The PDK used here is IHP SG13G2 with a modified .lib file: the timing, capacitance and power values were changed, while the .lef, .gds and wire RC files are unchanged. All results below are for the modified .lib, and differ from what the original PDK gives.

--- src/rtl/fetch_sequencer.sv ---
// Front-end PC sequencer: one fetch in flight, presents each
// instruction to decode, handles redirects and misaligned targets.
module fetch_sequencer #(
    parameter logic [31:0] RESET_PC = 32'h0000_0000
) (
    input  logic        clk,
    input  logic        reset_n,
    output logic        imem_req_valid,
    output logic [31:0] imem_req_addr,
    input  logic        imem_req_ready,
    input  logic        imem_rsp_valid,
    input  logic [31:0] imem_rsp_data,
    output logic        inst_valid,
    output logic [31:0] inst_pc,
    output logic [31:0] inst_data,
    input  logic        inst_ready,
    input  logic        redirect_valid,
    input  logic [31:0] redirect_pc,
    input  logic        stall,
    output logic        misaligned_fault
);

    typedef enum logic [2:0] {
        S_REQ,
        S_WAIT,
        S_HOLD,
        S_DRAIN,
        S_FAULT
    } state_t;

    state_t      state;
    state_t      state_n;
    logic [31:0] pc;
    logic [31:0] pc_n;
    logic        req_n;
    logic        iv_n;
    logic [31:0] ipc_n;
    logic [31:0] idata_n;
    logic        fault_n;
    logic        pend;
    logic        pend_n;

    logic        accept;
    logic        busy;
    logic        aligned;

    assign imem_req_addr = pc;

    // Request accepted this edge, and whether a response is still owed
    always_comb begin
        accept  = imem_req_valid && imem_req_ready;
        aligned = (redirect_pc[1:0] == 2'b00);
        busy    = accept
                || (((state == S_WAIT) || (state == S_DRAIN))
                    && !imem_rsp_valid);
    end

    // Next-state and next-output decode
    always_comb begin
        state_n = state;
        pc_n    = pc;
        req_n   = imem_req_valid;
        iv_n    = inst_valid;
        ipc_n   = inst_pc;
        idata_n = inst_data;
        fault_n = 1'b0;
        pend_n  = pend;

        if (redirect_valid) begin
            iv_n = 1'b0;
            if (aligned) begin
                pc_n    = redirect_pc;
                pend_n  = 1'b0;
                state_n = busy ? S_DRAIN : S_REQ;
            end else begin
                fault_n = 1'b1;
                pend_n  = busy;
                state_n = busy ? S_DRAIN : S_FAULT;
            end
            req_n = (state_n == S_REQ) ? !stall : 1'b0;
        end else begin
            unique case (state)
                S_REQ: begin
                    if (accept) begin
                        req_n   = 1'b0;
                        state_n = S_WAIT;
                    end else if (imem_req_valid) begin
                        req_n = 1'b1;
                    end else begin
                        req_n = !stall;
                    end
                end
                S_WAIT: begin
                    req_n = 1'b0;
                    if (imem_rsp_valid) begin
                        idata_n = imem_rsp_data;
                        ipc_n   = pc;
                        iv_n    = 1'b1;
                        pc_n    = pc + 32'd4;
                        state_n = S_HOLD;
                    end
                end
                S_HOLD: begin
                    req_n = 1'b0;
                    if (inst_ready) begin
                        iv_n    = 1'b0;
                        req_n   = !stall;
                        state_n = S_REQ;
                    end
                end
                S_DRAIN: begin
                    req_n = 1'b0;
                    if (imem_rsp_valid) begin
                        pend_n  = 1'b0;
                        state_n = pend ? S_FAULT : S_REQ;
                        req_n   = pend ? 1'b0 : !stall;
                    end
                end
                S_FAULT: begin
                    req_n = 1'b0;
                    iv_n  = 1'b0;
                end
                default: begin
                    req_n   = 1'b0;
                    iv_n    = 1'b0;
                    state_n = S_REQ;
                end
            endcase
        end
    end

    // State and output registers; reset keeps track of an owed response
    always_ff @(posedge clk) begin
        if (!reset_n) begin
            state            <= busy ? S_DRAIN : S_REQ;
            pc               <= RESET_PC;
            imem_req_valid   <= 1'b0;
            inst_valid       <= 1'b0;
            inst_pc          <= 32'd0;
            inst_data        <= 32'd0;
            misaligned_fault <= 1'b0;
            pend             <= 1'b0;
        end else begin
            state            <= state_n;
            pc               <= pc_n;
            imem_req_valid   <= req_n;
            inst_valid       <= iv_n;
            inst_pc          <= ipc_n;
            inst_data        <= idata_n;
            misaligned_fault <= fault_n;
            pend             <= pend_n;
        end
    end

endmodule

--- config.mk ---
export PLATFORM = ihp-sg13g2
export DESIGN_NAME = fetch_sequencer
export DESIGN_NICKNAME = d
export VERILOG_FILES = /design/src/rtl/fetch_sequencer.sv
export SDC_FILE = /design/constraint.sdc
export NUM_CORES = 1
export LEC_CHECK = 0
export BUFFER_PORTS_ARGS = -buffer_cell sg13g2_buf_2
export CORE_MARGIN = 22
export CORE_UTILIZATION = 30
export DETAILED_ROUTE_END_ITERATION = 12
export LIB_FILES = /design/modified/sg13g2_stdcell_typ_1p20V_25C.lib
export SYNTH_ARGS = -nofsm -noshare
export SYNTH_HDL_FRONTEND = slang
export SYNTH_SLANG_ARGS = --single-unit
export TNS_END_PERCENT = 10
--- constraint.sdc ---
create_clock -name clk -period 1.75 [get_ports clk]
set_input_delay 0.175 -clock clk [delete_from_list [all_inputs] [get_ports clk]]
set_output_delay 0.175 -clock clk [all_outputs]
set_load 0.03 [all_outputs]
--- ihp-sg13g2_excerpts/config.mk ---
# Some lines of ihp-sg13g2/config.mk
# A value set with ?= is a default, which the design's own settings replace.
export DONT_USE_CELLS += \
sg13g2_lgcp_1 \
sg13g2_sighold \
sg13g2_slgcp_1 \
sg13g2_dfrbp_2
export CORE_MARGIN ?= 17.5
export PLACE_DENSITY ?= 0.65
export MIN_ROUTING_LAYER    ?= Metal2
export MAX_ROUTING_LAYER    ?= Metal5
--- ihp-sg13g2_excerpts/tech.lef ---
# Some lines of ihp-sg13g2/lef/sg13g2_tech.lef
LAYER Metal1
  TYPE ROUTING ;
  DIRECTION HORIZONTAL ;
  PITCH 0.42 ;
  WIDTH 0.16 ;
END Metal1
LAYER Metal2
  TYPE ROUTING ;
  DIRECTION VERTICAL ;
  PITCH 0.48 ;
  WIDTH 0.20 ;
END Metal2
LAYER Metal3
  TYPE ROUTING ;
  DIRECTION HORIZONTAL ;
  PITCH 0.42 ;
  WIDTH 0.20 ;
END Metal3
LAYER Metal4
  TYPE ROUTING ;
  DIRECTION VERTICAL ;
  PITCH 0.48 ;
  WIDTH 0.20 ;
END Metal4
LAYER Metal5
  TYPE ROUTING ;
  DIRECTION HORIZONTAL ;
  PITCH 0.42 ;
  WIDTH 0.20 ;
END Metal5
# Some lines of ihp-sg13g2/lef/sg13g2_stdcell.lef
SITE CoreSite
  CLASS CORE ;
  SIZE 0.48 BY 3.78 ;
END CoreSite
--- ihp-sg13g2_excerpts/setRC.tcl ---
# Some lines of ihp-sg13g2/setRC.tcl
# kohm/um and pF/um, for estimates until the routed wires are extracted.
set_layer_rc -layer Metal2 -resistance 2.53519E-03 -capacitance 1.69121E-04
set_layer_rc -layer Metal3 -resistance 1.54329E-03 -capacitance 1.82832E-04
set_layer_rc -layer Metal4 -resistance 6.31424E-04 -capacitance 1.66454E-04
set_layer_rc -layer Metal5 -resistance 6.84051E-04 -capacitance 8.57431E-05
set_wire_rc -signal -resistance 2.07259E-03 -capacitance 1.73072E-04
set_wire_rc -clock -resistance 2.48603E-03 -capacitance 1.44812E-04
--- ihp-sg13g2_excerpts/modified/cells.lib ---
/* modified .lib (not the original values) */
/* Excerpt of the modified library that the flow read. Cells: for some kinds of gate, the type with
   the most instances after synthesis (run 1). It also covers part of the worst setup path after
   layout (run 1). Some of that path's arcs have their delay table, with only the index points near
   the path's slews and loads. Where several tables fit an arc's edges, the slowest sets its delay;
   tables that set no delay on this path are left out. Further tables are examples, with their first
   few index points only. Other cells, attributes and tables are omitted. */
/* /design/modified/sg13g2_stdcell_typ_1p20V_25C.lib (modified) */
library (sg13g2_stdcell_typ_1p20V_25C) {
  delay_model : table_lookup;
  capacitive_load_unit (1,pf);
  leakage_power_unit : "1pW";
  time_unit : "1ns";
  voltage_unit : "1V";
  input_threshold_pct_fall : 50;
  input_threshold_pct_rise : 50;
  nom_voltage : 1.2;
  output_threshold_pct_fall : 50;
  output_threshold_pct_rise : 50;
  slew_lower_threshold_pct_fall : 20;
  slew_lower_threshold_pct_rise : 20;
  slew_upper_threshold_pct_fall : 80;
  slew_upper_threshold_pct_rise : 80;
  power_lut_template (POWER_7x7ds1) {
    variable_1 : input_transition_time;
    variable_2 : total_output_net_capacitance;
  }
  lu_table_template (TIMING_DELAY_7x7ds1) {
    variable_1 : input_net_transition;
    variable_2 : total_output_net_capacitance;
  }
  power_lut_template (passive_POWER_7x1ds1) {
    variable_1 : input_transition_time;
  }
  cell (sg13g2_a21oi_1) {
    area : 9.072;
    cell_leakage_power : 203.769;
    pin (Y) {
      direction : "output";
      function : "!((A1*A2)+B1)";
      timing () {
        related_pin : "A1";
        timing_sense : negative_unate;
        timing_type : combinational;
        cell_rise (TIMING_DELAY_7x7ds1) {
          index_1 ("0.0186, 0.0966, 0.174");
          index_2 ("0.001, 0.0234");
          values ( \
            "0.0497248, 0.189425", \
            "0.0770067, 0.223832", \
            "0.0919408, 0.252759" \
          );
        }
      }
      internal_power () {
        related_pin : "B1";
        rise_power (POWER_7x7ds1) {
          index_1 ("0.0186, 0.0966, 0.174");
          index_2 ("0.001, 0.0234");
          values ( \
            "0.00240321, 0.0028827", \
            "0.00233951, 0.00261601", \
            "0.00250454, 0.00253398" \
          );
        }
      }
    }
    pin (A1) {
      direction : "input";
      capacitance : 0.00316462;
    }
    pin (A2) {
      direction : "input";
      capacitance : 0.00320196;
    }
    pin (B1) {
      direction : "input";
      capacitance : 0.0030222;
    }
  }
  cell (sg13g2_and3_1) {
    area : 12.7008;
    cell_leakage_power : 214.127;
    pin (X) {
      direction : "output";
      function : "(A*B*C)";
      timing () {
        related_pin : "A";
        timing_sense : positive_unate;
        timing_type : combinational;
        cell_rise (TIMING_DELAY_7x7ds1) {
          index_1 ("0.0186, 0.0966");
          index_2 ("0.001, 0.0234");
          values ( \
            "0.0728193, 0.134061", \
            "0.098577, 0.160233" \
          );
        }
      }
    }
    pin (A) {
      direction : "input";
      capacitance : 0.00278929;
    }
    pin (B) {
      direction : "input";
      capacitance : 0.00276585;
    }
    pin (C) {
      direction : "input";
      capacitance : 0.00277473;
    }
  }
  cell (sg13g2_buf_1) {
    area : 7.2576;
    cell_leakage_power : 141.206;
    pin (X) {
      direction : "output";
      function : "A";
    }
    pin (A) {
      direction : "input";
      capacitance : 0.00230866;
    }
  }
  cell (sg13g2_buf_2) {
    area : 9.072;
    pin (X) {
      direction : "output";
      function : "A";
      timing () {
        related_pin : "A";
        timing_sense : positive_unate;
        timing_type : combinational;
        cell_fall (TIMING_DELAY_7x7ds1) {
          index_1 ("0.0186, 0.0966");
          index_2 ("0.001, 0.0468, 0.078");
          values ( \
            "0.0763096, 0.15321, 0.197133", \
            "0.121661, 0.200186, 0.244215" \
          );
        }
      }
    }
    pin (A) {
      direction : "input";
      capacitance : 0.00267165;
    }
  }
  cell (sg13g2_dfrbpq_1) {
    area : 48.9888;
    cell_leakage_power : 1220.13;
    pin (Q) {
      direction : "output";
      function : "IQ";
      timing () {
        related_pin : "CLK";
        timing_sense : non_unate;
        timing_type : rising_edge;
        cell_rise (TIMING_DELAY_7x7ds1) {
          index_1 ("0.0186, 0.0966");
          index_2 ("0.0234, 0.039");
          values ( \
            "0.177245, 0.211898", \
            "0.207762, 0.242507" \
          );
        }
      }
    }
    pin (CLK) {
      direction : "input";
      capacitance : 0.00301895;
      internal_power () {
        rise_power (passive_POWER_7x1ds1) {
          index_1 ("0.0186, 0.0966, 0.174");
          values ( \
            "0.00927931, 0.00895482, 0.008977" \
          );
        }
      }
    }
    pin (D) {
      direction : "input";
      capacitance : 0.00154739;
    }
    pin (RESET_B) {
      direction : "input";
      capacitance : 0.00554446;
    }
    ff (IQ,IQN) {
      clear : "RESET_B'";
      clocked_on : "CLK";
      next_state : "D";
    }
  }
  cell (sg13g2_inv_1) {
    area : 5.4432;
    cell_leakage_power : 120.336;
    pin (Y) {
      direction : "output";
      function : "!(A)";
      timing () {
        related_pin : "A";
        timing_sense : negative_unate;
        timing_type : combinational;
        cell_rise (TIMING_DELAY_7x7ds1) {
          index_1 ("0.0186, 0.0966");
          index_2 ("0.001, 0.0234, 0.039");
          values ( \
            "0.0170687, 0.0704644, 0.106354", \
            "0.0330617, 0.105725, 0.143044" \
          );
        }
      }
    }
    pin (A) {
      direction : "input";
      capacitance : 0.00301082;
    }
  }
  cell (sg13g2_mux2_1) {
    area : 18.144;
    cell_leakage_power : 569.043;
    pin (X) {
      direction : "output";
      function : "(!S*A0)+(S*A1)";
      timing () {
        related_pin : "S";
        timing_sense : negative_unate;
        timing_type : combinational;
        when : "(A0 * !A1)";
        cell_rise (TIMING_DELAY_7x7ds1) {
          index_1 ("0.174, 0.3294");
          index_2 ("0.001, 0.0234");
          values ( \
            "0.18653, 0.262782", \
            "0.218865, 0.295187" \
          );
        }
      }
    }
    pin (A0) {
      direction : "input";
      capacitance : 0.00319763;
    }
    pin (A1) {
      direction : "input";
      capacitance : 0.0033173;
    }
    pin (S) {
      direction : "input";
      capacitance : 0.00580786;
    }
  }
  cell (sg13g2_nand2_1) {
    area : 7.2576;
    cell_leakage_power : 152.742;
    pin (Y) {
      direction : "output";
      function : "!(A*B)";
      internal_power () {
        related_pin : "B";
        rise_power (POWER_7x7ds1) {
          index_1 ("0.0186, 0.0966");
          index_2 ("0.001, 0.0234");
          values ( \
            "0.00163043, 0.00175375", \
            "0.00150292, 0.00163996" \
          );
        }
      }
    }
    pin (A) {
      direction : "input";
      capacitance : 0.00392486;
    }
    pin (B) {
      direction : "input";
      capacitance : 0.00405024;
    }
  }
  cell (sg13g2_nand3_1) {
    area : 9.072;
    pin (Y) {
      direction : "output";
      function : "!(A*B*C)";
      timing () {
        related_pin : "C";
        timing_sense : negative_unate;
        timing_type : combinational;
        cell_fall (TIMING_DELAY_7x7ds1) {
          index_1 ("0.0966, 0.174, 0.3294");
          index_2 ("0.001, 0.0234");
          values ( \
            "0.119366, 0.322219", \
            "0.14384, 0.360264", \
            "0.177479, 0.425418" \
          );
        }
      }
    }
    pin (A) {
      direction : "input";
      capacitance : 0.00391649;
    }
    pin (B) {
      direction : "input";
      capacitance : 0.00409291;
    }
    pin (C) {
      direction : "input";
      capacitance : 0.00405167;
    }
  }
  cell (sg13g2_nor2_1) {
    area : 7.2576;
    cell_leakage_power : 145.945;
    pin (Y) {
      direction : "output";
      function : "!(A+B)";
    }
    pin (A) {
      direction : "input";
      capacitance : 0.00440899;
    }
    pin (B) {
      direction : "input";
      capacitance : 0.00423264;
    }
  }
  cell (sg13g2_nor4_2) {
    area : 21.7728;
    pin (Y) {
      direction : "output";
      function : "!(A+B+C+D)";
      timing () {
        related_pin : "D";
        timing_sense : negative_unate;
        timing_type : combinational;
        cell_rise (TIMING_DELAY_7x7ds1) {
          index_1 ("0.0966, 0.174");
          index_2 ("0.001, 0.0468, 0.078");
          values ( \
            "0.0908641, 0.383808, 0.578504", \
            "0.109631, 0.412478, 0.606985" \
          );
        }
      }
    }
    pin (A) {
      direction : "input";
      capacitance : 0.00835038;
    }
    pin (B) {
      direction : "input";
      capacitance : 0.00828988;
    }
    pin (C) {
      direction : "input";
      capacitance : 0.00822449;
    }
    pin (D) {
      direction : "input";
      capacitance : 0.00802426;
    }
  }
  cell (sg13g2_o21ai_1) {
    area : 9.072;
    cell_leakage_power : 220.354;
    pin (Y) {
      direction : "output";
      function : "!((A1+A2)*B1)";
      timing () {
        related_pin : "B1";
        timing_sense : negative_unate;
        timing_type : combinational;
        when : "(!A1 * A2)";
        cell_fall (TIMING_DELAY_7x7ds1) {
          index_1 ("0.0186, 0.0966, 0.174");
          index_2 ("0.001, 0.0234");
          values ( \
            "0.0430508, 0.176844", \
            "0.0723594, 0.232516", \
            "0.0879227, 0.280108" \
          );
        }
      }
    }
    pin (A1) {
      direction : "input";
      capacitance : 0.00384357;
    }
    pin (A2) {
      direction : "input";
      capacitance : 0.00380828;
    }
    pin (B1) {
      direction : "input";
      capacitance : 0.00365898;
    }
  }
  cell (sg13g2_or2_1) {
    area : 9.072;
    cell_leakage_power : 225.194;
    pin (X) {
      direction : "output";
      function : "(A+B)";
      timing () {
        related_pin : "A";
        timing_sense : positive_unate;
        timing_type : combinational;
        cell_rise (TIMING_DELAY_7x7ds1) {
          index_1 ("0.0186, 0.0966, 0.174");
          index_2 ("0.001, 0.0234");
          values ( \
            "0.045657, 0.0990962", \
            "0.0757596, 0.129623", \
            "0.0951726, 0.14974" \
          );
        }
      }
    }
    pin (A) {
      direction : "input";
      capacitance : 0.00303656;
    }
    pin (B) {
      direction : "input";
      capacitance : 0.00282546;
    }
  }
  cell (sg13g2_tiehi) {
    area : 7.2576;
    cell_leakage_power : 85.9378;
    pin (L_HI) {
      direction : "output";
      function : "1";
    }
  }
}
# results with the modified .lib
* Word level (Yosys, flattened, before mapping)
Cells that the tools add are included.
** Storage, ports and cells
- Logic and storage cells :: 76
- Input port bits :: 71
- Register bits :: 103
- Output and inout bits :: 99
** Operators by class
- Bitwise operators :: 3
- Reduce and logical (&&, ||, !) cells :: 20
- Muxes and demuxes :: 32
- Equal/unequal tests :: 12
- Add/sub/neg operators :: 1
** Operators by type and width (count)
- $mux 32 :: 4
- $add 32x3->32 const B :: 1
- $mux 3 :: 10
- $ne 4x4->1 const B :: 4
- $pmux 3 s5 :: 1
- $mux 1 :: 14
- $reduce_and 3->1 :: 3
- $eq 3x2->1 const B :: 2
- $logic_not 3->1 :: 2
- $pmux 1 s3 :: 2
- $reduce_bool 2->1 :: 3
- $reduce_and 5->1 :: 1
- $ne 2x2->1 const B :: 2
- $reduce_and 2->1 :: 2
- $reduce_or 2->1 :: 2
- $eq 3x1->1 const B :: 1
- $eq 3x3->1 const B :: 1
- $ne 3x3->1 const B :: 1
- $not 1->1 :: 3
- $logic_and 1x1->1 :: 2
- $logic_not 1->1 :: 2
- $logic_not 2->1 :: 1
- $logic_or 1x1->1 :: 2
- $mux 2 :: 1
- $ne 2x1->1 const B :: 1

* Longest topological paths before layout
Gate-level depths: netlist (run 1).
- Depth after elaboration :: 10
- Mapped depth :: 9
- Mapped depth without buffers :: 5

* Worst setup path before layout (run 1)
OpenSTA, ideal clock, no wires.
- Path type :: flip-flop to flip-flop
- Start :: register pc[2], in the netlist imem_req_addr[2]
- End :: register pc[28], in the netlist imem_req_addr[28]
- Setup time :: 103 ps
- Buffers on the path :: 3
- Setup slack :: 145 ps
- Clock period less this slack :: 1605 ps
- Data arrival time :: 1501 ps
- Stages on the path, launching flop included :: 9
- Data required time :: 1647 ps
- Cell sequence :: dfrbpq_1 -> buf_2 -> nand3_1 -> buf_4 -> nor4_2 -> and3_1 -> buf_1 -> mux2_1 -> a21oi_1
** On the way
- Longest elaborated chain between the ends :: 4
** RTL lines
- start, declared :: RTL line 33 : logic [31:0] pc;
- start signal, assigned :: RTL line 145 : pc <= pc_n;
- $add 32x3->32 :: RTL line 99 : pc_n = pc + 32'd4;
- $mux 32 :: RTL line 95 : if (imem_rsp_valid) begin
- $mux 32 :: RTL line 82 : unique case (state)
- $mux 32 :: RTL line 69 : if (redirect_valid) begin
No other way between the ends. The select of a mux whose other input is x is not followed.
A chain may end at the register's enable or synchronous reset.

* Final worst setup path (run 1)
- Start :: register pc[4], in the netlist imem_req_addr[4]
- End :: register pc[30], in the netlist imem_req_addr[30]
Same word-level chain as after synthesis.

* Cells and area after synthesis (run 1), for the excerpt's cell types
** Cells by type
- nand2_1 :: count 152, total area 1103.2 um^2
- dfrbpq_1 :: count 103, total area 5045.8 um^2
- a21oi_1 :: count 99, total area 898.1 um^2
- buf_1 :: count 45, total area 326.6 um^2
- o21ai_1 :: count 34, total area 308.4 um^2
- nor2_1 :: count 32, total area 232.2 um^2
- nand3_1 :: count 21, total area 190.5 um^2
- inv_1 :: count 19, total area 103.4 um^2
- buf_2 :: count 18, total area 163.3 um^2
- and3_1 :: count 13, total area 165.1 um^2
- or2_1 :: count 11, total area 99.8 um^2
- mux2_1 :: count 10, total area 181.4 um^2
- nor4_2 :: count 2, total area 43.5 um^2
- tiehi :: count 1, total area 7.3 um^2
- types not in the excerpt (18) :: count 88, total area 997.4 um^2
- total :: count 648, total area 9866.1 um^2

* Worst setup path after layout (run 1), arc by arc
With extracted wires. A load is pins plus wire; the timer also models wire resistance, so a delay can differ from the table's value at that load.
** Start of the path
- Path type :: flip-flop to flip-flop
- Clock arrival at the launching flip-flop :: 0.3927 ns
** Arc by arc
- dfrbpq_1 :: arc CLK->Q, edges rise->rise, input wire delay 0.0000 ns, slew at the input 0.0406 ns, load 0.0302 pF, arc delay 0.2007 ns, output arrival 0.5934 ns
- nand3_1 :: arc C->Y, edges rise->fall, input wire delay 0.0002 ns, slew at the input 0.1023 ns, load 0.0044 pF, arc delay 0.1519 ns, output arrival 0.7455 ns
- buf_2 :: arc A->X, edges fall->fall, input wire delay 0.0000 ns, slew at the input 0.0966 ns, load 0.0515 pF, arc delay 0.2059 ns, output arrival 0.9515 ns
- nor4_2 :: arc D->Y, edges fall->rise, input wire delay 0.0016 ns, slew at the input 0.1104 ns, load 0.0385 pF, arc delay 0.3350 ns, output arrival 1.2881 ns
- nand4_1 :: arc C->Y, edges rise->fall, input wire delay 0.0009 ns, slew at the input 0.3959 ns, load 0.0075 pF, arc delay 0.3173 ns, output arrival 1.6064 ns
- mux2_1 :: arc S->X, edges fall->rise, input wire delay 0.0001 ns, slew at the input 0.2128 ns, load 0.0048 pF, arc delay 0.2077 ns, output arrival 1.8141 ns
- o21ai_1 :: arc B1->Y, edges rise->fall, input wire delay 0.0000 ns, slew at the input 0.0438 ns, load 0.0030 pF, arc delay 0.0652 ns, output arrival 1.8793 ns
** End of the path
- Data arrival time :: 1.8794 ns
- Data required time :: 2.0342 ns
- Setup slack :: 0.1548 ns

# results with the modified .lib
==> results of run 1 <==
-- stage by stage --
| step | cell area [µm²] | util, % | setup slack (ps) | cells |
|---|---|---|---|---|
| global placement | 12300 | 38.3 | 148 | 935 |
| detailed placement | 12300 | 38.3 | 94.9 | 935 |
| CTS | 13700 | 42.6 | 120 | 996 |
| global route | 13700 | 42.6 | 17.4 | 996 |
| finish | 13700 | 42.6 | 155 | 996 |
| floorplan | 10600 | - | 145 | 750 |
-- power by group --
group	switching (mW)	internal [mW]
clock	0.755	1.08
combinational	0.271	0.155
sequential	0.0490	2.73
-- sequential cells by signal, indices dropped and copies added (netlist names) --
name              count
state                 3
imem_req_valid        1
inst_data            32
inst_pc              32
pend                  1
imem_req_addr        32
misaligned_fault      1
inst_valid            1
-- worst register-to-register path, stage delays in order (launching register included) --
cell and delay [ps]:
sg13g2_dfrbpq_1 200, sg13g2_nand3_1 150, sg13g2_buf_2 210, sg13g2_nor4_2 340, sg13g2_nand4_1 320, sg13g2_mux2_1 210
sg13g2_o21ai_1 70
-- final cells by class --
cell class	instances	area [µm²]
inverters	19	103
repair buffers	286	2840
multi-input cells	459	4160
tie cells	103	748
clock buffers	17	749
fillers	2035	18500
flip-flops and latches	103	5050
clock inverters	9	49.0
-- layer usage --
| metal | GRT usage (%) | part of all wire [%] | wire length, µm | up-vias |
|---|---|---|---|---|
| Metal5 | 0 | 0 | 0 | - |
| Metal4 | 0.147 | 2.7 | 709 | 0 |
| Metal3 | 11.0 | 45 | 11800 | 77 |
| Metal2 | 17.4 | 52 | 13800 | 2464 |
| Metal1 | - | - | - | 2866 |
-- worst max path at each step --
| stage | endpoint | cells after the start | start |
|---|---|---|---|
| after CTS | imem_req_addr[30] | 6 | imem_req_addr[4] |
| after detailed placement | imem_req_addr[21] | 8 | imem_rsp_valid |
| final | imem_req_addr[30] | 6 | imem_req_addr[4] |
| after global routing | inst_data[5] | 8 | state[2] |
| after global placement | inst_pc[6] | 8 | imem_rsp_valid |
| after floorplan | imem_req_addr[28] | 8 | imem_req_addr[2] |
-- layout by cell type, fill, tap and decap left out, drive strengths merged --
master	count
nor4	11
or2	12
nor2b	3
nor2	33
nand3	21
mux2	10
and2	6
a221oi	5
a22oi	15
nand2b	2
tiehi	103
and3	13
or4	1
a21oi	99
buf	268
or3	1
and4	1
nor3	15
nand4	13
nand2	152
dlygate4sd3	35
nand3b	6
o21ai	34
inv	28
dfrbpq	103
a21o	6
-- what timing repair did --
| item | CTS | global route |
|---|---|---|
| setup buffers | 0 | 0 |
| hold endpoints to repair | 36 | 0 |
| gates resized for setup | 0 | 2 |
| endpoints found under the setup margin | 0 | 3 |
| hold buffers | 35 | 0 |
-- cells by family (layout without fill, tap and decap cells) --
logic type / Yosys count / after routing / synth area share, %
mux: 10 / 10 / 1.84
flops: 103 / 103 / 51.1
buf+inv: 85 / 331 / 6.64
other cells: 1 / 103 / 0.0736
compound gates: 159 / 159 / 15.4
simple gates: 290 / 290 / 24.9
==> results.cfg, run 1 <==
[pwr]
leakage_nw = 1850
total_power_mw = 5.04
vdd_ir_drop_max_uv = 6060
p_per_area_mw_per_mm2 = 368

[hold_path]
min_from = redirect_pc[27]
worst_hold_path.num_cells = 3
timing.hold.worst.class = input port to flip-flop
min_to = imem_req_addr[27]

[timing]
rsz0062_at_grt = false
fmaxAchievable_ghz = 0.627
timing_worst_slew_pin_value_ps = 428
finalHoldViolCount = 0
drv_fanout = 1
maxSlewHeadroom_pct = 82.9
final_hold_slack_ps = 30.6
fin_tns_setup_ps = 0
period_share_pct = 91.2
finalSetupViolCount = 0
period_minus_slack_ps = 1600
slew_viol_final = 0
finClkSkew_ps = 6.16

[run]
max-cap-violations = 0

[synth]
synth_warnings = 1
syn-mean-instance-area_um2 = 15.2
post_synth_most_frequent_cells = 152 x sg13g2_nand2_1, 103 x sg13g2_dfrbpq_1, 99 x sg13g2_a21oi_1
netlist_instances = 648
yosysMostFrequentCell = sg13g2_nand2_1
dominantRegCellSynth = sg13g2_dfrbpq_1
netlist.area_leader.share_pct = 51.1
post_synth_instance_area_mm2 = 0.00987
synth_largest_area_cell = sg13g2_dfrbpq_1
yosys-top-cells-area = sg13g2_dfrbpq_1 51%, sg13g2_nand2_1 11%, sg13g2_a21oi_1 9.1%
synth-seq-area-share_pct = 51.1
synth-seq-cells = 103
yosys.cell_types.count = 32

[floorplan]
die_height_um = 225
tap_cells = 0
floorplan.die_area_mm2 = 0.0508
pin_count = 170
dieWidth_um = 225
placementRows = 47
floorplan.initialDensity_pct = 30.7
core_area_mm2 = 0.0321

[global_routing]
grt_start_max_net_pins = 17
grt.overflow.total = 0
grt.total_usage_pct = 6.96
first_global_vias = 5619
global_route_wire_length_before_repair_um = 39900
number_of_antenna_violations_at_the_first_check_in_global_routing = 0

[cts]
cts_made_buffers = 17
sinks_on_the_clock_net = 103
clock_transition_time_at_the_flip_flop_clock_pins_of_the_worst_setup_and_hold_paths_ps = 40
insertion_delay_ps = 400
clock_tree.buffer_depth = 2
cts_tree = done
htree_num_levels = 4
cts-root-buf = sg13g2_buf_8

[cells_and_area]
final_layout_size_suffix_gt1_share_pct = 21.6
post_synthesis_to_final_layout_area_growth_pct = 38.8
final_layout_net_count = 1060
number_of_antenna_repair_diodes = 0

[setup_path]
ff2ff_setup_slack_ps = 150
critical_path.cell_chain = nand3_1 > buf_2 > nor4_2 > nand4_1 > mux2_1 > o21ai_1
start_kind = flip-flop
critical_path.endpoint_type = flip-flop
worst-endpoint-required_ps = 2030
critical_path.n_buffers_inverters = 1
cp_top_family = simple AND/OR/NAND/NOR gates
r2r-end = imem_req_addr[30]
r2r-start = imem_req_addr[4]
timing.critical_path.fanout_max = 7
arrival_ps = 1880
critPathMaxStageDelay_ps = 340
timing.reg2reg.worst_path_depth = 6
worstSetupPathType = flip-flop to flip-flop
critPathSlowestCell = sg13g2_nor4_2

[placed_design]
numPortBuffers = 169
routabilityCongestion = 0.557
dp.final_hpwl_um = 20700

[detailed_routing]
detail_route.first_pass.iterations = 4
drcViolationCount = 0
routed_wirelength_um = 26300
antenna_left = 0
vias = 5407
vias_per_cell = 5.43
wire_per_inst_um = 26.4
detailedRoute.firstIterationViolations = 248

[run_status]
result_of_the_run = finished, violations left
failed_checks = fanout limit
No activity file was read; power rests on OpenSTA's default activity.
==> run 2: changes to the inputs <==
--- a/config.mk
+++ b/config.mk
@@ -10,6 +10,7 @@
 export CORE_UTILIZATION = 30
 export DETAILED_ROUTE_END_ITERATION = 12
 export LIB_FILES = /design/modified/sg13g2_stdcell_typ_1p20V_25C.lib
+export PLACE_DENSITY = 0.52
 export SYNTH_ARGS = -nofsm -noshare
 export SYNTH_HDL_FRONTEND = slang
 export SYNTH_SLANG_ARGS = --single-unit
# results with the modified .lib
==> results.cfg, run 2 (synthesis results as in run 1) <==
[run_status]
result_of_the_run = finished, violations left
failed_checks = fanout limit

[timing]
drv_fanout = 1
timing_worst_slew_pin_value_ps = 411
finalSetupViolCount = 0
rsz0062_at_grt = true
maxSlewHeadroom_pct = 83.6
period_minus_slack_ps = 1580
period_share_pct = 90.4
finClkSkew_ps = 2.75
slew_viol_final = 0
finalHoldViolCount = 0
fmaxAchievable_ghz = 0.632

[cts]
clock_tree.buffer_depth = 2
clock_transition_time_at_the_flip_flop_clock_pins_of_the_worst_setup_and_hold_paths_ps = 40
cts_made_buffers = 17
htree_num_levels = 4
insertion_delay_ps = 390
sinks_on_the_clock_net = 103
cts-root-buf = sg13g2_buf_8
cts_tree = done

[detailed_routing]
routed_wirelength_um = 26100
antenna_left = 0
wire_per_inst_um = 26.1
drcViolationCount = 0
detail_route.first_pass.iterations = 4
detailedRoute.firstIterationViolations = 228
vias = 5264
vias_per_cell = 5.25

[placed_design]
numPortBuffers = 169
dp.final_hpwl_um = 20800
post_place_cell_area_mm2 = 0.0123
routabilityCongestion = 0.550

[cells_and_area]
multiInputGateArea_mm2 = 0.00416
number_of_antenna_repair_diodes = 0
post_synthesis_to_final_layout_area_growth_pct = 38.7
final_common_cell = sg13g2_buf_2
final_area_mm2 = 0.0137
seqCellArea_mm2 = 0.00505
final_layout_net_count = 1066
final_layout_size_suffix_gt1_share_pct = 21.2
final.fill_count = 2094
layout.cells.most_common_list = 183 x sg13g2_buf_2, 152 x sg13g2_nand2_1, 103 x sg13g2_dfrbpq_1, 103 x sg13g2_tiehi, 99 x sg13g2_a21oi_1

[pwr]
p_per_area_mw_per_mm2 = 368
vdd_ir_drop_max_uv = 7150
leakage_nw = 1830
total_power_mw = 5.03

[setup_path]
timing.critical_path.fanout_max = 6
critical_path.cell_chain = nand4_1 > buf_1 > nor4_2 > nand3_1 > mux2_1 > a21oi_1
timing.reg2reg.worst_path_depth = 6
ff2ff_setup_slack_ps = 170
arrival_ps = 1870
worst-endpoint-required_ps = 2040
r2r-start = imem_req_addr[11]
critPathSlowestCell = sg13g2_nand4_1
critical_path.endpoint_type = flip-flop
worstSetupPathType = flip-flop to flip-flop
r2r-end = imem_req_addr[18]
critPathMaxStageDelay_ps = 290
cp_top_family = simple AND/OR/NAND/NOR gates
critical_path.n_buffers_inverters = 1
start_kind = flip-flop

[floorplan]
floorplan.die_area_mm2 = 0.0508
pin_count = 170
floorplan.initialDensity_pct = 30.7
die_height_um = 225
core_area_mm2 = 0.0321
placementRows = 47
tap_cells = 0
dieWidth_um = 225

[global_routing]
grt_start_max_net_pins = 17
number_of_antenna_violations_at_the_first_check_in_global_routing = 0
global_route_wire_length_before_repair_um = 40000
grt.total_usage_pct = 6.99
grt.overflow.total = 0
first_global_vias = 5618

[run]
max-cap-violations = 0

[hold_path]
timing.hold.worst.class = input port to flip-flop
min_from = redirect_pc[27]
worst_hold_path.num_cells = 3
min_to = imem_req_addr[27]
==> run 2: cell count changes in the layout (fill, tap and decap cells not counted) <==
cell | previous run | this run
sg13g2_buf_1 | 60 | 69
sg13g2_buf_2 | 181 | 183
sg13g2_buf_4 | 5 | 3
sg13g2_buf_8 | 6 | 4
sg13g2_dlygate4sd3_1 | 35 | 34
sg13g2_nand2_1 | 151 | 152
sg13g2_nand2_2 | 1 | 0
==> run 2: final cells by class <==
cell class	count	share of cell area (%)
Clock inverter	9	0.358
Clock buffer	17	5.48
Inverter	19	0.756
Sequential cell	103	36.9
Multi-Input combinational cell	459	30.4
Timing Repair Buffer	292	20.7
Tie cell	103	5.46
==> run 2: how the worst max path moves through the flow <==
stage                                  from                 to  cells after the start  slack, ps
after floorplan            imem_req_addr[2]  imem_req_addr[28]                      8        150
after global placement       imem_rsp_valid         inst_pc[9]                      7         60
after detailed placement     imem_rsp_valid         inst_pc[9]                      7         40
after CTS                          state[0]         inst_pc[9]                      6         70
after global routing      imem_req_addr[12]  imem_req_addr[18]                      6         -6
final                     imem_req_addr[11]  imem_req_addr[18]                      6        170
==> run 2: layer usage <==
metal / routed length (µm) / vias up / global-route usage (%)
Metal5: 0 / - / 0
Metal4: 264 / 0 / 0
Metal3: 12000 / 38 / 11.5
Metal2: 13800 / 2338 / 17.1
Metal1: - / 2888 / -
==> run 2: tightest hold or removal path, stage by stage <==
cell and delay, ps:
sg13g2_buf_2 80, sg13g2_a22oi_1 80, sg13g2_a21oi_1 80
==> run 2: where the power goes <==
group | switching, mW | internal, mW | total [mW]
registers | 0.0445 | 2.73 | 2.77
clock network | 0.755 | 1.08 | 1.84
logic | 0.272 | 0.153 | 0.426
total | 1.07 | 3.96 | 5.03
==> run 2: repair_timing <==
item	CTS	global route
endpoints found under the hold margin	34	0
hold buffers	34	0
gates resized for setup	0	2
setup endpoints to repair	0	54
setup buffers	0	2
==> run 2: stage by stage <==
| step | hold slack [ps] | setup WS, ps | std cells | utilization, % | setup TNS (ps) |
|---|---|---|---|---|---|
| final | 45.0 | 169 | 1002 | 42.6 | 0 |
| after global routing | 26.4 | -5.64 | 1002 | 42.6 | -5.64 |
| after CTS | 25.6 | 67.5 | 1000 | 42.5 | 0 |
| after detailed placement | 251 | 40.8 | 940 | 38.3 | 0 |
| after global placement | 258 | 61.3 | 940 | 38.3 | 0 |
| after floorplan | 270 | 145 | 750 | - | 0 |
==> run 3: changes to the inputs <==
--- a/config.mk
+++ b/config.mk
@@ -5,12 +5,14 @@
 export SDC_FILE = /design/constraint.sdc
 export NUM_CORES = 1
 export LEC_CHECK = 0
+export ABC_CLOCK_PERIOD_IN_PS = 1750
 export BUFFER_PORTS_ARGS = -buffer_cell sg13g2_buf_2
-export CORE_MARGIN = 22
+export CORE_MARGIN = 20
 export CORE_UTILIZATION = 30
 export DETAILED_ROUTE_END_ITERATION = 12
 export LIB_FILES = /design/modified/sg13g2_stdcell_typ_1p20V_25C.lib
 export PLACE_DENSITY = 0.52
+export SLEW_MARGIN = 20
 export SYNTH_ARGS = -nofsm -noshare
 export SYNTH_HDL_FRONTEND = slang
 export SYNTH_SLANG_ARGS = --single-unit
# results with the modified .lib
==> results.cfg, run 3 (synthesis results as in run 1) <==
[run_status]
result_of_the_run = finished, violations left
failed_checks = fanout limit

[setup_path]
worst-endpoint-required_ps = 2040
critical_path.cell_chain = nand3b_1 > nor2_2 > buf_8 > buf_2 > buf_8 > buf_2 > nand2_1 > a21oi_1
critical_path.n_buffers_inverters = 4
worstSetupPathType = flip-flop to flip-flop
critPathMaxStageDelay_ps = 300
critPathSlowestCell = sg13g2_nand3b_1
start_kind = flip-flop
arrival_ps = 1920
cp_top_family = buffers and inverters
timing.critical_path.fanout_max = 8
critical_path.endpoint_type = flip-flop

[timing]
finClkSkew_ps = 12.7
maxSlewHeadroom_pct = 80.5
slew_viol_final = 0
fmaxAchievable_ghz = 0.614
period_minus_slack_ps = 1630
final_hold_slack_ps = 39.3
final.setup.worst_slack_ps = 120
drv_fanout = 1
timing_worst_slew_pin_value_ps = 490
period_share_pct = 93.1
fin_tns_setup_ps = 0
finalSetupViolCount = 0
finalHoldViolCount = 0

[cts]
cts-root-buf = sg13g2_buf_8
sinks_on_the_clock_net = 103
cts_made_buffers = 17
htree_num_levels = 4
clock_tree.buffer_depth = 2
clock_transition_time_at_the_flip_flop_clock_pins_of_the_worst_setup_and_hold_paths_ps = 40
cts_tree = done
insertion_delay_ps = 400

[global_routing]
global_route_wire_length_before_repair_um = 39600
number_of_antenna_violations_at_the_first_check_in_global_routing = 0
grt_start_max_net_pins = 17
first_global_vias = 5669
grt.overflow.total = 0
grt.total_usage_pct = 7.26

[hold_path]
timing.hold.worst.class = input port to flip-flop

[floorplan]
core_area_mm2 = 0.0321
tap_cells = 0
floorplan.initialDensity_pct = 30.7
die_height_um = 221
pin_count = 170
dieWidth_um = 221
placementRows = 47
floorplan.die_area_mm2 = 0.0490

[detailed_routing]
antenna_left = 0
routed_wirelength_um = 26400
vias = 5305
drcViolationCount = 0
detailedRoute.firstIterationViolations = 182
wire_per_inst_um = 26.5
vias_per_cell = 5.33
detail_route.first_pass.iterations = 4

[cells_and_area]
final_layout_net_count = 1060
post_synthesis_to_final_layout_area_growth_pct = 38.2
layout.cells.most_common_list = 181 x sg13g2_buf_2, 152 x sg13g2_nand2_1, 103 x sg13g2_dfrbpq_1, 103 x sg13g2_tiehi, 99 x sg13g2_a21oi_1
final_common_cell = sg13g2_buf_2
final.fill_count = 2053
final_area_mm2 = 0.0136
final-instance-count-excl-fill = 996
final_layout_size_suffix_gt1_share_pct = 21.1
number_of_antenna_repair_diodes = 0

[pwr]
leakage_nw = 1850
p_per_area_mw_per_mm2 = 369
vdd_ir_drop_max_uv = 8000

[placed_design]
numPortBuffers = 169
worst_slack_at_placement_ps = -113
routabilityCongestion = 0.525
post_place_cell_area_mm2 = 0.0123
dpl_cells = 936
dp.final_hpwl_um = 20700

[run]
max-cap-violations = 0
## run 3: changes by cell type in the layout (fill, tap and decap cells not counted)
cell           delta
sg13g2_buf_1      -2
sg13g2_buf_2      -2
sg13g2_buf_4      -2
sg13g2_nor2_1     -1
sg13g2_nor2_2     +1
sg13g2_nor4_1     -1
sg13g2_nor4_2     +1
## run 3: per-stage QoR
stage	total power, mW	util (%)
after global placement	3.19	38.1
final	5.04	42.4
after floorplan	3.04	-
after detailed placement	3.19	38.1
after CTS	5.09	42.3
after global routing	5.23	42.4
## run 3: worst min-delay path: stages
cell            delay (ps)
sg13g2_buf_2            70
sg13g2_and3_1           60
sg13g2_a21oi_1          40
sg13g2_a21oi_1          60
## run 3: final timing paths
check,from,to,slack [ps],cells past startpoint
worst max-delay path,state[0],inst_pc[26],120,8
worst min-delay path,redirect_pc[18],imem_req_addr[18],40,4
worst max register to register,state[0],inst_pc[26],120,8
worst min register to register,imem_req_addr[0],imem_req_addr[0],250,1
## run 3: where the power goes
| part | switching (mW) | internal (mW) |
|---|---|---|
| logic | 0.269 | 0.151 |
| clock network | 0.756 | 1.08 |
| registers | 0.0517 | 2.73 |
| total | 1.08 | 3.96 |
## run 3: layout make-up
| cell class | count | area, µm² | share of cell area, % |
|---|---|---|---|
| flip-flops and latches | 103 | 5050 | 37.0 |
| multi-input cells | 459 | 4170 | 30.6 |
| repair buffers | 286 | 2770 | 20.3 |
| clock buffers | 17 | 749 | 5.49 |
| tie cells | 103 | 748 | 5.48 |
| inverters | 19 | 103 | 0.758 |
| clock inverters | 9 | 49.0 | 0.359 |
## run 3: timing repair
action	4_1_cts	5_1_grt
endpoints found under the setup margin	8	10
resized for setup	1	4
pin swaps	0	2
setup buffers	0	0
hold buffers	34	0
hold endpoints to repair	34	0
## run 3: routing by layer
layer | global-route usage [%] | vias up | wire (µm)
Metal1 | - | 2867 | -
Metal3 | 11.9 | 68 | 12100
Metal2 | 17.7 | 2370 | 13700
Metal5 | 0 | - | 0
Metal4 | 0.0363 | 0 | 559
